===== config.mk =====
export PLATFORM = asap7
export DESIGN_NAME = rr_sel_arbiter8
export DESIGN_NICKNAME = d
export VERILOG_FILES = /design/src/rtl/rr_sel_arbiter8_pkg.sv /design/src/rtl/rr_sel_arbiter8_pick8.sv /design/src/rtl/rr_sel_arbiter8.sv
export SDC_FILE = /design/constraint.sdc
export NUM_CORES = 1
export LEC_CHECK = 0
export ABC_AREA = 1
export BUFFER_PORTS_ARGS = -buffer_cell BUFx2_ASAP7_75t_R
export CAP_MARGIN = 20
export CORE_MARGIN = 1
export CORE_UTILIZATION = 35
export CORNER = TC
export DETAILED_ROUTE_END_ITERATION = 10
export SYNTH_ARGS = -nofsm -noshare
export SYNTH_HDL_FRONTEND = slang
export SYNTH_SLANG_ARGS = --single-unit
export TNS_END_PERCENT = 10

===== constraint.sdc =====
# times in ps, capacitances in fF
create_clock -name clk_i -period 700 [get_ports clk_i]
set_clock_uncertainty 15 [all_clocks]
set_input_delay 35 -clock clk_i [delete_from_list [all_inputs] [get_ports clk_i]]
set_output_delay 35 -clock clk_i [all_outputs]
set_load 1 [all_outputs]

===== src/rtl/rr_sel_arbiter8_pkg.sv =====
// rtl/rr_sel_arbiter8_pkg.sv - shared state encodings, sizes and helpers for the round-robin select arbiter
package rr_sel_arbiter8_pkg;

  localparam int unsigned N_REQ = 8;
  localparam int unsigned IDX_W = 3;

  typedef enum logic {
    IDLE = 1'b0,
    OWN  = 1'b1
  } arb_state_e;

  function automatic logic [N_REQ-1:0] onehot8(input logic [IDX_W-1:0] idx);
    logic [N_REQ-1:0] r;
    r      = '0;
    r[idx] = 1'b1;
    return r;
  endfunction

endpackage


===== src/rtl/rr_sel_arbiter8_pick8.sv =====
// rtl/rr_sel_arbiter8_pick8.sv - combinational round-robin pick: rotate, fixed-priority encode, add back
module rr_pick8
  import rr_sel_arbiter8_pkg::*;
(
  input  logic [N_REQ-1:0] req_i,
  input  logic [IDX_W-1:0] last_i,
  output logic [IDX_W-1:0] win_idx_o,
  output logic             win_valid_o
);

  logic [IDX_W-1:0]   start;
  logic [2*N_REQ-1:0] dbl;
  logic [N_REQ-1:0]   rot;
  logic [IDX_W-1:0]   off;

  // rot[j] is requester (start + j) mod 8, so the lowest set bit is the next in turn
  always_comb begin
    start = last_i + 3'd1;
    dbl   = {req_i, req_i} >> start;
    rot   = dbl[N_REQ-1:0];
    off   = '0;
    for (int j = N_REQ - 1; j >= 0; j--) begin
      if (rot[j]) off = IDX_W'(j);
    end
  end

  assign win_idx_o   = start + off;
  assign win_valid_o = |req_i;

endmodule


===== src/rtl/rr_sel_arbiter8.sv =====
// rtl/rr_sel_arbiter8.sv - round-robin owner arbiter driving the one-hot grant and mux8_1 select code
module rr_sel_arbiter8
  import rr_sel_arbiter8_pkg::*;
#(
  parameter int unsigned HOLD_MAX = 16,
  parameter int unsigned CW       = 8
) (
  input  logic             clk_i,
  input  logic             rst_i,
  input  logic [N_REQ-1:0] req_i,
  input  logic             release_i,
  output logic [N_REQ-1:0] grant_o,
  output logic [IDX_W-1:0] sel_o,
  output logic             busy_o,
  output logic             timeout_o
);

  localparam logic [CW-1:0] HOLD_LAST = (HOLD_MAX == 0) ? '0 : CW'(HOLD_MAX - 1);
  localparam logic [CW-1:0] HOLD_SAT  = {CW{1'b1}};

  arb_state_e       state_q, state_d;
  logic [IDX_W-1:0] last_q, last_d;
  logic [CW-1:0]    hold_q, hold_d;
  logic [N_REQ-1:0] grant_q, grant_d;
  logic [IDX_W-1:0] sel_q, sel_d;
  logic             busy_q, busy_d;
  logic             timeout_q, timeout_d;

  logic [IDX_W-1:0] pick_last;
  logic [IDX_W-1:0] win_idx;
  logic             win_valid;
  logic             owner_req;
  logic             exit_hold;
  logic             exit_any;

  // While owning, the owner becomes the pointer so it is searched last on re-arbitration
  assign pick_last = (state_q == OWN) ? sel_q : last_q;

  rr_pick8 u_pick (
    .req_i       (req_i),
    .last_i      (pick_last),
    .win_idx_o   (win_idx),
    .win_valid_o (win_valid)
  );

  assign owner_req = req_i[sel_q];
  assign exit_hold = (HOLD_MAX != 0) && (hold_q == HOLD_LAST);
  assign exit_any  = !owner_req || release_i || exit_hold;

  always_comb begin
    state_d   = state_q;
    last_d    = last_q;
    hold_d    = hold_q;
    grant_d   = grant_q;
    sel_d     = sel_q;
    busy_d    = busy_q;
    timeout_d = 1'b0;
    case (state_q)
      IDLE: begin
        if (win_valid) begin
          state_d = OWN;
          grant_d = onehot8(win_idx);
          sel_d   = win_idx;
          busy_d  = 1'b1;
          hold_d  = '0;
        end
      end
      OWN: begin
        if (exit_any) begin
          last_d    = sel_q;
          timeout_d = exit_hold && owner_req && !release_i;
          hold_d    = '0;
          if (win_valid) begin
            grant_d = onehot8(win_idx);
            sel_d   = win_idx;
          end else begin
            state_d = IDLE;
            grant_d = '0;
            busy_d  = 1'b0;
          end
        end else if (hold_q != HOLD_SAT) begin
          hold_d = hold_q + CW'(1);
        end
      end
      default: state_d = IDLE;
    endcase
  end

  always_ff @(posedge clk_i) begin
    if (rst_i) begin
      state_q   <= IDLE;
      last_q    <= 3'd7;
      hold_q    <= '0;
      grant_q   <= '0;
      sel_q     <= '0;
      busy_q    <= 1'b0;
      timeout_q <= 1'b0;
    end else begin
      state_q   <= state_d;
      last_q    <= last_d;
      hold_q    <= hold_d;
      grant_q   <= grant_d;
      sel_q     <= sel_d;
      busy_q    <= busy_d;
      timeout_q <= timeout_d;
    end
  end

  assign grant_o   = grant_q;
  assign sel_o     = sel_q;
  assign busy_o    = busy_q;
  assign timeout_o = timeout_q;

endmodule


==> impl_metrics.csv, run 1 <==
group,metric,value,unit
cts,post-cts-setup-buffers,0,
die,die_h,12.06,microns
synth,synthTopCellsByArea,"DFFHQNx1 21%, OAI21x1 17%, NAND2x1 11%",
cts,clkTransAtPathRegs,45,ps
flow_run,drv_cap,0,
cts,htree_levels,1,
setup_path,r2r_start,"state_q",
setup_path,critPathMaxFanout,15,
layout,diodes,0,
cts,postCtsResizedCells,0,
timing,fin_crit,619.0,ps
power,p_per_area,8853,mW/mm^2
routing,dr_total_vias,2474,
timing,maxSlewHeadroom,65.35,%
timing,setup-tns-final,0,ps
synth,synthAdderAreaFrac,0.5766,%
synth,synth_xor_area_share,1.359,%
global_routing,grt_max_degree,23,
layout,stdcell_count,414,
global_routing,overflow,0,
routing,routedWlPerCell,1.444,microns
synth,synth_area,35.40,sq um
cts,cts_made_buffers,3,
synth,ys_seq_area_share,20.59,%
layout,final_layout_size_suffix_gt1_share,20.18,%
die,die-width,12.06,microns
cts,cts_sinks,25,
routing,vias_per_cell,5.976,
synth,synth_cells,320,
cts,hold_buffers,1,
synth,synth_cell_types,28,
timing,setup_viol,0,
global_routing,track_usage,5.229,%
power,p_leak,0.02991,uW
global_routing,grt_pass1_vias,2377,
setup_path,crit_family,"simple AND/OR/NAND/NOR gates",
setup_path,worstSetupPathType,"reg2reg",
setup_path,critPathLaunch,"state_q",
setup_path,path_common_cell,"NAND2x1",
placed_design,dp.cells,409,
synth,synth_compound_area_share,30.68,%
routing,dr.pass1.iters,2,
power,irDropWorstVdd,2142,uV
die,num_io_pins,24,
routing,drt_iter0_drc,34,
setup_path,worstPathRequired,722,ps
cts,root_buffer,"BUFx2",
setup_path,path_depth,18,
timing,tightest_slew,110.9,ps
placed_design,io_buffers,23,
synth,synth_top_area_share,20.59,%
synth,synth_nets,332,
setup_path,crit_chain,"INVx2 -> NAND2x2 -> NAND2x2 -> XOR2x2 -> INVx3 -> NAND2x1 -> NAND2x1 -> NAND2x1 -> OAI21x1 -> INVx1 -> NOR3x2 -> FAx1 -> XOR2x2 -> INVx1 -> OAI21x1 -> AOI21x1 -> NAND2x1 -> OAI21x1",
run_status,status,"complete, no violations",
setup_path,slowest_delay,99,ps
die,rows,36,
synth,yosys.area_share.simple,36.70,%
setup_path,r2r-end,"grant_o[4]",
cts,ctsLongestPathBuffers,2,
timing,slew_viol_final,0,
setup_path,start_kind,"flip-flop",
timing,fin_crit_sh,88.42,%
global_routing,grt_pass1_wl,1.052,mm
routing,ant_nets,0,
setup_path,ff2ff_path_depth,18,
placed_design,hpwlAfterDp,491.7,microns
synth,synth_comb_area_leader,"simple AND/OR/NAND/NOR gates",
synth,synth_largest_area_cell,"DFFHQNx1",
routing,drc,0,
timing,hold_violations,0,
hold_path,hp-class,"in2reg",
placed_design,gp_congestion,0.5344,
setup_path,rrSetupSlack,81,ps
layout,final_cell_mix,"51 x OAI21x1, 47 x INVx1, 46 x NAND2x1",
synth,ys_ff_latch,25,
layout,fill_cells,505,
routing,routed_wl,598,microns
setup_path,cp.buffers_inverters,4,
layout,fin_nets,355,
die,core,97.10,sq um
setup_path,cp.arrival,641,ps
cts,clk_latency,51,ps
die,dieArea,145.4,sq um
setup_path,cp-endpoint,"grant_o[4]",
layout,final_common_cell,"OAI21x1",
layout,synthToLayoutAreaGrowth,9.185,%
cts,cts_tree,"done",
timing,timing.fmax,1616,MHz
setup_path,crit_path_end_kind,"flip-flop",
synth,yosys_warnings,1,
die,initial_core_util,36.46,%
setup_path,crit_slowest_cell,"DFFHQNx1",
timing,rsz0062_at_grt,"false",
synth,syn_avg_cell_area,0.1106,sq um
-- stage by stage --
step | hold WS (ps) | total power [uW] | utilization [%] | worst slack, ps | cell area [sq um]
3_5_place_dp | 49.34 | 322.2 | 39.29 | 88.73 | 38.16
3_3_place_gp | 49.69 | 321.1 | 39.29 | 96.66 | 38.16
2_1_floorplan | 33.12 | 303.8 | - | 181.7 | 35.40
6_report | 7.864 | 342.2 | 39.80 | 81.04 | 38.65
5_1_grt | 8.586 | 359.7 | 39.80 | 51.81 | 38.65
4_1_cts | 8.106 | 344.2 | 39.80 | 84.04 | 38.65
-- cells in the mapped netlist (all sizes together) --
cell    number
AND2        16
AND3         8
AND4         2
AND5         1
AO21        19
AOI21       26
BUF          7
DFFHQN      25
FA           1
INV         53
NAND2       53
NAND3        4
NOR2        31
NOR3         2
OA21         1
OA211        1
OAI21       51
OR3         15
OR5          1
XOR2         3
-- registers in the layout, indices dropped and copies added (netlist names) --
| register | flops |
|---|---|
| sel_o | 3 |
| hold_q | 8 |
| state_q | 1 |
| last_q | 3 |
| grant_o | 8 |
| timeout_o | 1 |
| busy_o | 1 |
-- report_power, final --
group / switching, uW / total, uW / leakage (uW) / internal, uW
Clock: 13.1 / 23.5 / 0.000512 / 10.4
Sequential: 10.4 / 72.5 / 0.00555 / 62.1
Combinational: 160 / 246 / 0.0238 / 86.1
Total: 183 / 342 / 0.0299 / 159
-- logic make-up (layout without fill, tap and decap cells) --
kind of cell	Yosys count	after routing
flip-flops	25	25
AO/OA/AOI/OAI	98	98
XOR/XNOR	3	3
AND/OR/NAND/NOR	133	133
adder cells (fa/ha/maj)	1	1
buffers and inverters	60	82
-- worst min-delay path by stage --
stage | slack, ps | end | depth (start not counted) | start
floorplan | 33 | timeout_o | 2 | release_i
global placement | 50 | grant_o[0] | 2 | grant_o[0]
detailed placement | 49 | grant_o[2] | 2 | grant_o[2]
CTS | 8 | hold_q[1] | 2 | rst_i
global route | 9 | timeout_o | 4 | release_i
finish | 8 | hold_q[2] | 2 | rst_i
-- layer usage --
layer | track usage [%] | wire (microns) | up-vias
M3 | 9.888 | 285 | 60
M4 | 1.493 | 28 | 10
M7 | 0 | 0 | -
M2 | 13.30 | 277 | 1326
M1 | - | - | 1078
M6 | 0 | 0 | 0
M5 | 0.6734 | 7 | 0
-- layout make-up --
cell class	instances	area (sq um)	area share, %
multi-input cells	235	24.54	63.49
flip-flops and latches	25	7.290	18.86
inverters	53	2.464	6.375
well taps	72	2.100	5.432
repair buffers	25	1.837	4.753
clock buffers	4	0.4228	1.094
Note: power is estimated with default switching activity, not from simulation.
==> run 2: changes to the inputs <==
- ABC_AREA: 1 -> unset
==> impl_metrics.csv, run 2 <==
group,metric,value,unit
power,seq_power_share,21.9,%
cts,clk_latency,51,ps
synth,synth_top_flop_cell,"DFFHQNx1",
setup_path,crit_slowest_cell,"DFFHQNx1",
cts,hold_buffers,1,
routing,routed_wl,657,microns
hold_path,hp-class,"in2reg",
die,die-width,11.60,microns
cts,post-cts-setup-buffers,0,
global_routing,grt_pass1_wl,1.069,mm
cts,cts_made_buffers,3,
synth,yosys_warnings,1,
power,swShare,42.32,%
power,irDropWorstVdd,2511,uV
placed_design,placed_area,34.93,sq um
placed_design,hpwlAfterDp,512.6,microns
routing,dr.pass1.iters,4,
power,switchingPower,138.1,uW
run_status,status,"complete, no violations",
timing,slew_viol_final,0,
setup_path,critPathLaunch,"state_q",
synth,synthTopCellsByArea,"DFFHQNx1 23%, AND3x1 8.9%, NAND2x1 6.8%",
timing,rsz0062_at_grt,"false",
synth,synth.most_common_cell,"AND3x1",
routing,ant_nets,0,
timing,tightest_slew,116.1,ps
placed_design,gp_congestion,0.5205,
layout,synthToLayoutAreaGrowth,10.53,%
timing,fin_crit_sh,87.21,%
synth,synth_cell_types,40,
timing,maxSlewHeadroom,63.72,%
die,die_h,11.60,microns
power,p_leak,0.02840,uW
setup_path,r2r_start,"state_q",
cts,postCtsResizedCells,0,
synth,synth_largest_area_cell,"DFFHQNx1",
power,combPwrFrac,68.3,%
setup_path,r2r-end,"grant_o[7]",
timing,setup-tns-final,0,ps
synth,synth_top_area_share,22.59,%
setup_path,cp-endpoint,"grant_o[7]",
die,dieArea,134.6,sq um
placed_design,io_buffers,23,
synth,ys_seq_area_share,22.59,%
global_routing,grt_pass1_vias,2352,
synth,syn_avg_cell_area,0.1136,sq um
setup_path,rrSetupSlack,90,ps
cts,cts_sinks,25,
power,intPower,188.2,uW
setup_path,crit_path_end_kind,"flip-flop",
setup_path,crit_chain,"BUFx3 -> NAND2x1 -> OA211x2 -> XNOR2x1 -> OAI21x1 -> OR3x1 -> AO221x1 -> AO32x1 -> NOR2x1 -> FAx1 -> XNOR2x2 -> OR4x1 -> AND3x1 -> AO33x2",
setup_path,start_kind,"flip-flop",
routing,drc,0,
layout,fin_nets,313,
synth,yosys-top-cells-count,"33 x AND3x1, 28 x INVx1, 25 x DFFHQNx1, 25 x NAND2x1, 22 x OR3x1",
setup_path,critPathMaxFanout,23,
timing,fin_crit,610.5,ps
cts,clkTransAtPathRegs,43,ps
layout,final_common_cell,"AND3x1",
die,num_io_pins,24,
global_routing,track_usage,5.906,%
timing,setup_viol,0,
synth,synth_nets,296,
cts,htree_levels,1,
global_routing,grt_max_degree,24,
timing,hold_violations,0,
routing,drt_iter0_drc,104,
layout,final_cell_mix,"33 x AND3x1, 28 x INVx1, 27 x BUFx2",
die,initial_core_util,35.72,%
setup_path,worstSetupPathType,"reg2reg",
cts,root_buffer,"BUFx2",
layout,diodes,0,
die,core,90.32,sq um
setup_path,worstPathRequired,738,ps
flow_run,drv_cap,0,
global_routing,overflow,0,
layout,stdcell_area,35.66,sq um
routing,routedWlPerCell,1.776,microns
setup_path,slowest_delay,78,ps
routing,vias_per_cell,7.119,
setup_path,cp.arrival,649,ps
synth,synth_area,32.27,sq um
setup_path,ff2ff_path_depth,14,
die,rows,35,
routing,dr_total_vias,2634,
synth,ys_ff_latch,25,
power,clockPowerShare,9.8,%
timing,timing.fmax,1638,MHz
cts,ctsLongestPathBuffers,2,
synth,synth_cells,284,
power,p_per_area,9152,mW/mm^2
layout,final_layout_size_suffix_gt1_share,30.67,%
cts,cts_tree,"done",
synth,synthArstFlopShare,0,%
[run 2: cell types whose count changed in the layout (fill, tap and decap cells not counted), moves of 7 or more]
cell / previous run / this run
OAI21x1: 51 / 4
AOI21x1: 26 / 6
OR3x1: 15 / 22
NOR2x1: 26 / 8
AND3x1: 8 / 33
INVx1: 47 / 28
OA21x2: 1 / 13
NAND2x1: 46 / 25
OA211x2: 1 / 10
OR4x1: 0 / 14
[run 2: final cells by class]
cell class / instances / area, sq um
clock buffers: 4 / 0.6561
fillers: 455 / 54.66
well taps: 70 / 2.041
multi-input cells: 216 / 22.47
inverters: 29 / 1.283
flip-flops and latches: 25 / 7.290
repair buffers: 26 / 1.925
[run 2: worst min-delay path by stage]
stage | to | slack (ps) | start | depth (start not counted)
global route | timeout_o | 6 | release_i | 4
CTS | timeout_o | 5 | release_i | 4
detailed placement | hold_q[7] | 48 | hold_q[7] | 1
global placement | hold_q[7] | 48 | hold_q[7] | 1
finish | timeout_o | 6 | release_i | 4
floorplan | timeout_o | 28 | rst_i | 2
[run 2: cell families after synthesis]
family	after synthesis	share of synthesized area [%]
adder cells (fa/ha/maj)	2	1.039
AO/OA/AOI/OAI	69	25.17
flip-flops	25	22.59
AND/OR/NAND/NOR	136	38.77
buffers and inverters	43	7.772
XOR/XNOR	9	4.654
[run 2: worst max-delay path, delay by kind of cell (launching register included)]
kind | cells | cell delay, ps
buffers and inverters | 1 | 49
AO/OA/AOI/OAI | 5 | 210
adder cells (fa/ha/maj) | 1 | 37
XOR/XNOR | 2 | 70
flip-flops | 1 | 78
AND/OR/NAND/NOR | 5 | 148
[run 2: routing by layer]
metal,GRT usage (%),vias to the layer above,wire length (microns)
M5,1.010,0,13
M2,14.11,1446,281
M7,0,-,0
M3,12.08,120,320
M6,0,0,0
M1,-,1053,-
M4,1.360,15,41
[run 2: stage by stage]
step | hold WS, ps | std cells | worst slack (ps) | total power (uW) | util [%]
2_1_floorplan | 27.75 | 284 | 165.3 | 270.4 | -
3_3_place_gp | 48.27 | 365 | 99.30 | 296.3 | 38.68
3_5_place_dp | 47.53 | 365 | 93.63 | 296.0 | 38.68
4_1_cts | 4.959 | 370 | 92.44 | 327.1 | 39.48
5_1_grt | 5.657 | 370 | 68.74 | 339.6 | 39.48
6_report | 5.950 | 370 | 89.53 | 326.4 | 39.48
[run 2: power groups by stage]
stage	Sequential (uW)	Combinational [uW]	Clock [uW]
CTS	71.7	223	32.4
global route	72.5	234	33.4
floorplan	68.1	202	0
detailed placement	73.8	222	0
finish	71.6	223	31.9
global placement	73.8	222	0
==> run 3: changes to the inputs <==
- ABC_AREA: unset -> 1
- CTS_BUF_LIST: unset -> BUFx16f_ASAP7_75t_R
==> impl_metrics.csv, run 3 (synthesis results as in run 1) <==
group,metric,value,unit
setup_path,path_common_cell,"NAND2x1",
placed_design,gp_congestion,0.5344,
setup_path,rrSetupSlack,88,ps
die,num_io_pins,24,
power,combPwrFrac,67.3,%
timing,tightest_slew,110.9,ps
power,swShare,50.94,%
routing,routed_wl,603,microns
cts,post-cts-setup-buffers,0,
layout,final_cell_mix,"51 x OAI21x1, 47 x INVx1, 46 x NAND2x1",
placed_design,dp.cells,409,
power,irDropWorstVdd,2149,uV
setup_path,worstPathRequired,709,ps
timing,slew_viol_final,0,
timing,fin_crit,611.9,ps
setup_path,crit_path_end_kind,"flip-flop",
global_routing,m2_usage,13.32,%
global_routing,overflow,0,
power,switchingPower,186.3,uW
setup_path,crit_family,"simple AND/OR/NAND/NOR gates",
global_routing,track_usage,5.276,%
layout,ff_latch_area,7.290,sq um
routing,dr.pass1.iters,2,
global_routing,m4_usage,1.439,%
setup_path,cp.buffers_inverters,4,
flow_run,drv_cap,0,
die,dieArea,145.4,sq um
cts,postCtsResizedCells,0,
setup_path,start_kind,"flip-flop",
placed_design,place_ws,88.73,ps
power,clockPowerShare,12.6,%
power,intPower,179.3,uW
cts,root_buffer,"BUFx16f",
timing,rsz0062_at_grt,"false",
global_routing,grt_max_degree,23,
layout,multi_input_area,24.54,sq um
power,p_per_area,9334,mW/mm^2
die,die_h,12.06,microns
power,seq_power_share,20.1,%
power,p_leak,0.03092,uW
setup_path,crit_slowest_cell,"DFFHQNx1",
cts,ctsLongestPathBuffers,2,
timing,hold_violations,0,
placed_design,io_buffers,23,
run_status,status,"complete, no violations",
cts,cts_tree,"done",
global_routing,gr-usage-m3,9.992,%
setup_path,cp.arrival,621,ps
layout,final_common_cell,"OAI21x1",
setup_path,critPathMaxFanout,15,
layout,diodes,0,
die,core,97.10,sq um
cts,cts_made_buffers,3,
die,die-width,12.06,microns
global_routing,grt_pass1_vias,2391,
timing,hold_ws,15.21,ps
setup_path,slowest_delay,91,ps
global_routing,grt_pass1_wl,1.059,mm
routing,drt_iter0_drc,20,
cts,hold_buffers,0,
timing,setup-tns-final,0,ps
layout,fill_cells,506,
placed_design,hpwlAfterDp,491.7,microns
routing,drc,0,
layout,synthToLayoutAreaGrowth,10.67,%
timing,maxSlewHeadroom,65.35,%
routing,dr_total_vias,2486,
global_routing,busiest_layer,"M2",
cts,clk_latency,37,ps
hold_path,hp-class,"in2reg",
timing,timing.fmax,1634,MHz
cts,htree_levels,1,
routing,routedWlPerCell,1.460,microns
setup_path,worstSetupPathType,"reg2reg",
timing,setup_viol,0,
die,initial_core_util,36.46,%
die,rows,36,
layout,final_layout_size_suffix_gt1_share,19.94,%
layout,fin_nets,354,
timing,fin_crit_sh,87.41,%
cts,cts_sinks,25,
routing,ant_nets,0,
layout,stdcell_count,413,
routing,vias_per_cell,6.019,
setup_path,crit_chain,"INVx2 -> NAND2x2 -> NAND2x2 -> XOR2x2 -> INVx3 -> NAND2x1 -> NAND2x1 -> NAND2x1 -> OAI21x1 -> INVx1 -> NOR3x2 -> FAx1 -> XOR2x2 -> INVx1 -> OAI21x1 -> AOI21x1 -> NAND2x1 -> OAI21x1",
timing,worst_slack,88.15,ps
cts,clkTransAtPathRegs,12,ps
## run 3: cell count changes in the layout (fill, tap and decap cells not counted), moves of 7 or more
cell and change:
AND3x1 -25, AOI21x1 +20, INVx1 +19, NAND2x1 +21, NOR2x1 +18, OA211x2 -9
OA21x2 -12, OAI21x1 +47, OR3x1 -7, OR4x1 -14
## run 3: cell type report
type	count	share of cell area, %
Multi-Input combinational cell	235	62.63
Sequential cell	25	18.61
Inverter	53	6.290
Clock inverter	1	0.1489
Timing Repair Buffer	24	4.503
Tap cell	72	5.359
Clock buffer	3	2.456
## run 3: final timing paths
path              startpoint  cells after the start    endpoint
setup / recovery     state_q                     18  grant_o[4]
hold / removal     release_i                      3   timeout_o
setup reg to reg     state_q                     18  grant_o[4]
hold reg to reg   grant_o[2]                      2  grant_o[2]
## run 3: worst reg2reg max path: stages, from the launching register on
cell and delay [ps]:
DFFHQNx1 91, INVx2 44, NAND2x2 23, NAND2x2 25, XOR2x2 77, INVx3 24, NAND2x1 16, NAND2x1 15
NAND2x1 16, OAI21x1 28, INVx1 33, NOR3x2 27, FAx1 30, XOR2x2 38, INVx1 20, OAI21x1 18
AOI21x1 20, NAND2x1 22, OAI21x1 17
## run 3: metrics by stage
step / cell area [sq um] / utilization (%) / power (uW)
2_1_floorplan: 35.40 / - / 303.8
3_3_place_gp: 38.16 / 39.29 / 321.1
3_5_place_dp: 38.16 / 39.29 / 322.2
4_1_cts: 39.18 / 40.35 / 367.7
5_1_grt: 39.18 / 40.35 / 383.2
6_report: 39.18 / 40.35 / 365.7
## run 3: routing by layer
metal  up-vias  wire length, microns
M4          12                    26
M6           0                     0
M1        1076                     -
M2        1339                   282
M7           -                     0
M5           0                     8
M3          59                   286
## run 3: power groups by stage
stage,registers (uW),clock network [uW],logic [uW]
final,73.6,46.0,246
after global routing,74.6,47.2,261
after CTS,73.7,46.2,248
after detailed placement,74.8,0,247
after global placement,74.8,0,246
after floorplan,71.2,0,233
